File: src/rtl/sa_feeder.sv
// sa_feeder: buffers one A/W tile and streams it into an NxN systolic MAC array with per-PE enable windows.
module sa_feeder #(
  parameter int N = 2,
  parameter int K_MAX = 16,
  parameter int DW = 32
) (
  input  logic                       clk,
  input  logic                       rst,
  input  logic                       ld_valid,
  input  logic                       ld_sel,
  input  logic [$clog2(K_MAX)-1:0]   ld_row,
  input  logic [$clog2(K_MAX)-1:0]   ld_col,
  input  logic [DW-1:0]              ld_data,
  input  logic                       start,
  input  logic [$clog2(K_MAX):0]     k_len,
  output logic [N-1:0][DW-1:0]       a_raw,
  output logic [N-1:0][DW-1:0]       w_raw,
  output logic [N-1:0][N-1:0]        en_mult,
  output logic [N-1:0][N-1:0]        clr_mult,
  output logic [N-1:0][N-1:0]        en_accum,
  output logic [N-1:0][N-1:0]        clr_accum,
  output logic                       busy,
  output logic                       done,
  output logic                       err
);
  localparam int KW = $clog2(K_MAX);
  localparam int CW = $clog2(K_MAX + 2 * N + 1);
  typedef enum logic [2:0] {IDLE, CLEAR, STREAM, DRAIN, DONE} state_t;
  state_t state, nxt_state;
  logic [CW-1:0] c, nxt_c, kc;
  logic [KW:0] k;
  logic [DW-1:0] a_buf [N][K_MAX];
  logic [DW-1:0] w_buf [K_MAX][N];
  logic [N-1:0][DW-1:0] nxt_a, nxt_w;
  logic [N-1:0][N-1:0] nxt_em, nxt_ea;
  logic k_ok, ld_ok, ld_go, strm, win;
  assign k_ok = k_len != '0 && k_len <= (KW+1)'(K_MAX);
  assign ld_ok = ld_sel ? (32'(ld_row) < K_MAX && 32'(ld_col) < N)
                        : (32'(ld_row) < N && 32'(ld_col) < K_MAX);
  assign ld_go = ld_valid && ld_ok && !busy;
  assign busy = state != IDLE;
  assign done = state == DONE;
  assign kc = CW'(k);
  always_comb begin
    nxt_state = state;
    nxt_c = c;
    case (state)
      IDLE: nxt_state = start && k_ok ? CLEAR : IDLE;
      CLEAR: begin
        nxt_state = STREAM;
        nxt_c = '0;
      end
      STREAM: begin
        nxt_c = c + 1'b1;
        nxt_state = c == kc - 1'b1 ? DRAIN : STREAM;
      end
      DRAIN: begin
        nxt_c = c + 1'b1;
        nxt_state = c == kc + CW'(2 * N - 2) ? DONE : DRAIN;
      end
      default: nxt_state = IDLE;
    endcase
  end
  // Outputs are computed from the next state/count so they register into the same cycle as c.
  assign strm = nxt_state == STREAM;
  assign win = strm || nxt_state == DRAIN;
  always_comb begin
    nxt_a = '0;
    nxt_w = '0;
    nxt_em = '0;
    nxt_ea = '0;
    for (int i = 0; i < N; i++) begin
      nxt_a[i] = strm ? a_buf[i][nxt_c[KW-1:0]] : '0;
      nxt_w[i] = strm ? w_buf[nxt_c[KW-1:0]][i] : '0;
      for (int j = 0; j < N; j++) begin
        nxt_em[i][j] = win && nxt_c >= CW'(i + j) && nxt_c < CW'(i + j) + kc;
        nxt_ea[i][j] = win && nxt_c >= CW'(i + j + 1) && nxt_c < CW'(i + j + 1) + kc;
      end
    end
  end
  always_ff @(posedge clk or posedge rst) begin
    if (rst) begin
      state <= IDLE;
      c <= '0;
      k <= '0;
      a_raw <= '0;
      w_raw <= '0;
      en_mult <= '0;
      en_accum <= '0;
      clr_mult <= '0;
      clr_accum <= '0;
      err <= 1'b0;
    end else begin
      state <= nxt_state;
      c <= nxt_c;
      if (state == IDLE && start && k_ok) k <= k_len;
      a_raw <= nxt_a;
      w_raw <= nxt_w;
      en_mult <= nxt_em;
      en_accum <= nxt_ea;
      clr_mult <= nxt_state == CLEAR ? '1 : '0;
      clr_accum <= nxt_state == CLEAR ? '1 : '0;
      err <= (ld_valid && (busy || !ld_ok)) || (state == IDLE && start && !k_ok);
    end
  end
  always_ff @(posedge clk or posedge rst) begin
    if (rst) begin
      for (int i = 0; i < N; i++)
        for (int x = 0; x < K_MAX; x++) begin
          a_buf[i][x] <= '0;
          w_buf[x][i] <= '0;
        end
    end else begin
      for (int i = 0; i < N; i++)
        for (int x = 0; x < K_MAX; x++) begin
          if (ld_go && !ld_sel && 32'(ld_row) == i && 32'(ld_col) == x) a_buf[i][x] <= ld_data;
          if (ld_go && ld_sel && 32'(ld_row) == x && 32'(ld_col) == i) w_buf[x][i] <= ld_data;
        end
    end
  end
endmodule

File: config.mk
export PLATFORM = asap7
export DESIGN_NAME = sa_feeder
export DESIGN_NICKNAME = d
export VERILOG_FILES = /design/src/rtl/sa_feeder.sv
export SDC_FILE = /design/constraint.sdc
export NUM_CORES = 2
export LEC_CHECK = 0
export ABC_AREA = 1
export BUFFER_PORTS_ARGS = -buffer_cell BUFx4_ASAP7_75t_R
export CORE_MARGIN = 1
export CORE_UTILIZATION = 40
export CORNER = WC
export DETAILED_ROUTE_END_ITERATION = 16
export SYNTH_ARGS = -nofsm -noshare
export SYNTH_HDL_FRONTEND = slang
export SYNTH_SLANG_ARGS = --single-unit
File: constraint.sdc
# times in ps, capacitances in fF
create_clock -name clk -period 12270 [get_ports clk]
set_clock_uncertainty 20 [all_clocks]
set_input_delay 0 -clock clk [delete_from_list [all_inputs] [get_ports clk]]
set_output_delay 0 -clock clk [all_outputs]
set_load 3 [all_outputs]
* After elaboration in Yosys (flattened, before gate mapping)
Index checks and enable logic that the tools add are counted.
** Cells by class
- $add $sub $neg :: 5
- Order comparisons :: 11
- Eq/ne operators :: 39
- Multiplexer cells :: 20
- Bitwise operators :: 1
- Reduce and logical (&&, ||, !) cells :: 112
** Operator list (count)
- binary-select mux 32 bit (select 4 bit) :: 2
- binary-select mux 64 bit (select 4 bit) :: 1
- two-way mux 32 bit :: 8
- two-way mux 64 bit :: 2
- logical AND 1 bit :: 99
- equality test 4 bit (second input constant) :: 16
- equality test 4 x 3 -> 1 bit (second input constant) :: 8
- < comparator 5 bit :: 4
- equality test 4 x 2 -> 1 bit (second input constant) :: 4
- equality test 3 x 2 -> 1 bit (second input constant) :: 4
- one-hot mux 3 bit (4 select lines) :: 1
- adder 2 x 5 -> 5 bit (first input constant) :: 2
- equality test 5 bit :: 2
- greater-or-equal comparator 5 x 2 -> 1 bit (second input constant) :: 2
- one-hot mux 5 bit (2 select lines) :: 1
- equality test 4 x 1 -> 1 bit (second input constant) :: 2
- zero test 4 bit :: 2
- < comparator 4 x 2 -> 1 bit (second input constant) :: 2
- equality test 3 x 1 -> 1 bit (second input constant) :: 2
- adder 1 x 5 -> 5 bit (first input constant) :: 1
- adder 5 x 1 -> 5 bit (second input constant) :: 1
- greater-or-equal comparator 5 x 1 -> 1 bit (second input constant) :: 1
- greater-or-equal comparator 5 bit (second input constant) :: 1
- less-or-equal comparator 5 bit (second input constant) :: 1
- 12 further kinds :: 19
** Word-level totals
- Flip-flop bits (word level) :: 2200
- Input bits :: 50
- Output and inout bits :: 147
- Word-level logic and storage cells :: 265

* Longest topological paths before layout
- Depth in word-level cells :: 9
- Gate-level depth with buffers :: 14
- Depth with buffers taken out :: 11

* Least setup slack after synthesis
Ideal clock, no wire load.
- Path type :: flip-flop to flip-flop
- Start point :: register state[1]
- End point :: register a_raw[32] (netlist bit)
- Setup time :: 36.3 ps
- Arrival :: 544.9 ps
- Data required time :: 12213.7 ps
- Path slack :: 11668.8 ps
- Cell stages (with the launch flop) :: 15
- Path buffers :: 3
- Clock period less this slack :: 601.2 ps
- Path through :: DFFASRHQNx1 INVx2 NAND2x2 NOR2x1 NOR2x1 BUFx3 INVx1 BUFx2 BUFx2 NAND2x1 AOI21x1 OAI21x1 NAND2x1 NOR2x1 NOR2x2
** RTL lines
- start, declared :: RTL line 29 : state_t state, nxt_state;
- start signal, assigned :: RTL line 94 : state <= nxt_state;
- end signal, assigned :: RTL line 97 : a_raw <= nxt_a;
- end, declared :: RTL line 16 : output logic [N-1:0][DW-1:0] a_raw,

==> metrics <==
outcome=complete, no violations; number of iterations in the first detailed-routing pass=6; I/O pins=between 150 and 200; Rel. slew slack=0.0116; max_cap viols=0; die height=71.6 µm; Register Area=832 µm²; Synth Cell Area=between 1500 and 2000 µm²; vias=133000; Final WS setup=about 11000 ps; Least-Margin Pin Slew=approximately 320 ps; routed vias/inst=around 8.2; CP Class=flip-flop to flip-flop; Hold Fails Final Rpt=0; first-pass GRT wire length=75900 µm; H-tree depth=4; area leader, netlist=DFFASRHQNx1; Routed WL=52900 µm; Rows=257; # diodes=0; hold path cells=6; Startpoint Class=flip-flop; Yosys cell types=37; CTS Buffer Depth=4; final RePlAce weighted congestion=0.566; most common cell in the netlist=OAI21x1; Setup WS pre-CTS=11004 ps; total grt overflow=0; share of cells above drive strength 1=0.106; DRC=0; Worst path max stage delay=151 ps; Num CTS Buffers=140; min Tclk post-route=1285 ps; final core utilization=0.438; Slew Limit Fails=0; static leakage=between 15 and 20 µW; M3 wire len=26600 µm; RSZ-0062 raised after global routing=false; die span in x=71.6 µm; synth warn=1; fill count=24600; final setup TNS=0 ps; Worst IR Drop VDD=410 µV; M4 wire length=5560 µm; worst r2r path cells=14; footprint of the multi-input gates=933 µm²; power per cell area=slightly above 400 nW/µm²; clk sink count=between 2000 and 2500; IO buf count=196; die area=5120 µm²; Routed Antenna Nets=0; 1st-iter DRT viols=2261; Synth top cells by count=OAI21x1, DFFASRHQNx1, INVx1; main flop type after synthesis=DFFASRHQNx1; CTS tree=done; Buf/Inv on CP=5; Crit path required time=12378 ps; Area contributors post-synth=DFFASRHQNx1, OAI21x1, NAND3x1, AOI21x1, NAND2x1; Crit Path Max Fanout=33; Setup Fix Bufs, Post-CTS=0; CP endpoint kind=flip-flop; Total Power=876 µW; critical-path cell list=NOR2x1, NAND2x1, AOI21x1, NOR2x2, INVx6, NOR2x1, BUFx5, BUFx5, BUFx5, BUFx2, OAI21x1, NAND2x1, NOR2x1, NOR2x2; worst min path class=input port to flip-flop; number of global-route vias before repair=approximately 110k; sequential-to-total area share from yosys stat=0.430; WL M2=19800 µm; fmax=778 MHz; critical path data arrival time=around 1400 ps; top cell type's share of synthesized area=0.430; Setup violations, final=0; critical path depth=14; Skew-Pair Late Insertion Delay=175 ps; Total GRT Usage=0.121; core area=4820 µm²; Root Driver=BUFx16f; post-synthesis sequential element count=2195; ys async rst share=1.00; largest net degree at the start of global routing=77; cell count after synthesis=13600; Post-CTS Hold Buffers=~270; Initial Util=0.402; post-DR wirelength/cell=between 3 and 4 µm; critical path's top delay family=buffers and inverters; Final nets=~16000; synthesis-to-finish area growth=8.98%; HPWL after DPL=31600 µm; Final period util=0.105; clk slew on worst S/H paths=~24 ps; CP max stage cell=BUFx2; Mapped Avg Cell Area=~0.14 µm²
==> power by group <==
part	total (µW)	internal, µW	switching [µW]
sequential	167	155	5.25
combinational	539	194	334
clock	170	105	63.6
total	876	454	402
==> routing by layer <==
metal / global-route usage / share of wire
M3: 0.254 / 0.50
M5: 0.0142 / 0.018
M2: 0.298 / 0.37
M4: 0.0237 / 0.11
M7: 0 / 0
M6: 0 / 0.000076
==> final timing paths <==
check	startpoint	to	slack, ps
worst max-delay path	c[0]	w_raw[25]	10985
worst min-delay path	ld_data[28]	w_buf[412]	30
worst max register to register	c[0]	w_raw[25]	10985
worst min register to register	a_buf[349]	a_buf[349]	61
max in group asynchronous	rst	w_buf[709]	11212
min in group asynchronous	rst	a_buf[430]	40
==> cell usage in the layout, fill, tap and decap left out, types with 30 or more instances in the layout <==
master / n
TIEHIx1: 2195
OA21x2: 66
BUFx5: 154
NOR2x2: 40
BUFx2: 335
AO21x1: 517
OAI21x1: 2643
BUFx4: 195
NAND3x1: 968
AND3x1: 35
DFFASRHQNx1: 2195
OR2x2: 386
BUFx6f: 48
INVx1: 1594
BUFx3: 117
AOI21x1: 1174
BUFx24: 128
OR3x1: 258
NOR2x1: 811
BUFx10: 30
NAND2x1: 1514
==> metrics by stage <==
stage | hold WS, ps | std cells | cell area (µm²)
2_1_floorplan | -9.41 | 15800 | 2030
3_3_place_gp | 31.0 | 15800 | 2010
3_5_place_dp | 32.1 | 15800 | 2010
4_1_cts | 0.0939 | 16300 | 2110
5_1_grt | 19.9 | 16300 | 2110
6_report | 30.3 | 16300 | 2110
==> layout make-up <==
| class | instances | share of cell area |
|---|---|---|
| multi-input cells | 8490 | 0.442 |
| flip-flops and latches | 2195 | 0.394 |
| tie cells | 2195 | 0.0455 |
| repair buffers | 840 | 0.0378 |
| clock buffers | 216 | 0.0346 |
| inverters | 1601 | 0.0333 |
| well taps | 773 | 0.0107 |
| clock inverters | 27 | 0.00146 |
==> logic make-up (layout without fill, tap and decap cells) <==
logic type	count (synthesis)	in the layout	synth area share
AOI/OAI and AO/OA	4404	4404	0.257
xor gates and xnor gates	16	16	0.00133
adders and majority gates	2	2	0.000136
buffers and inverters	2905	2684	0.0884
DFF	2195	2195	0.430
other	1	2195	0.0000226
and+or+nand+nor	4068	4068	0.223
==> sequential cells by signal, summed over array words and instances (netlist names) <==
name,cells
clr_accum,1
w_buf,1024
en_mult,1
c,5
en_accum,3
a_buf,1024
state,3
a_raw,64
k,5
w_raw,64
err,1
==> worst min-delay path: stages <==
cell	delay, ps
BUFx2	25
BUFx2	31
BUFx4	39
BUFx2	78
NAND3x1	53
OAI21x1	16
Note: power is estimated with default switching activity, not from simulation.
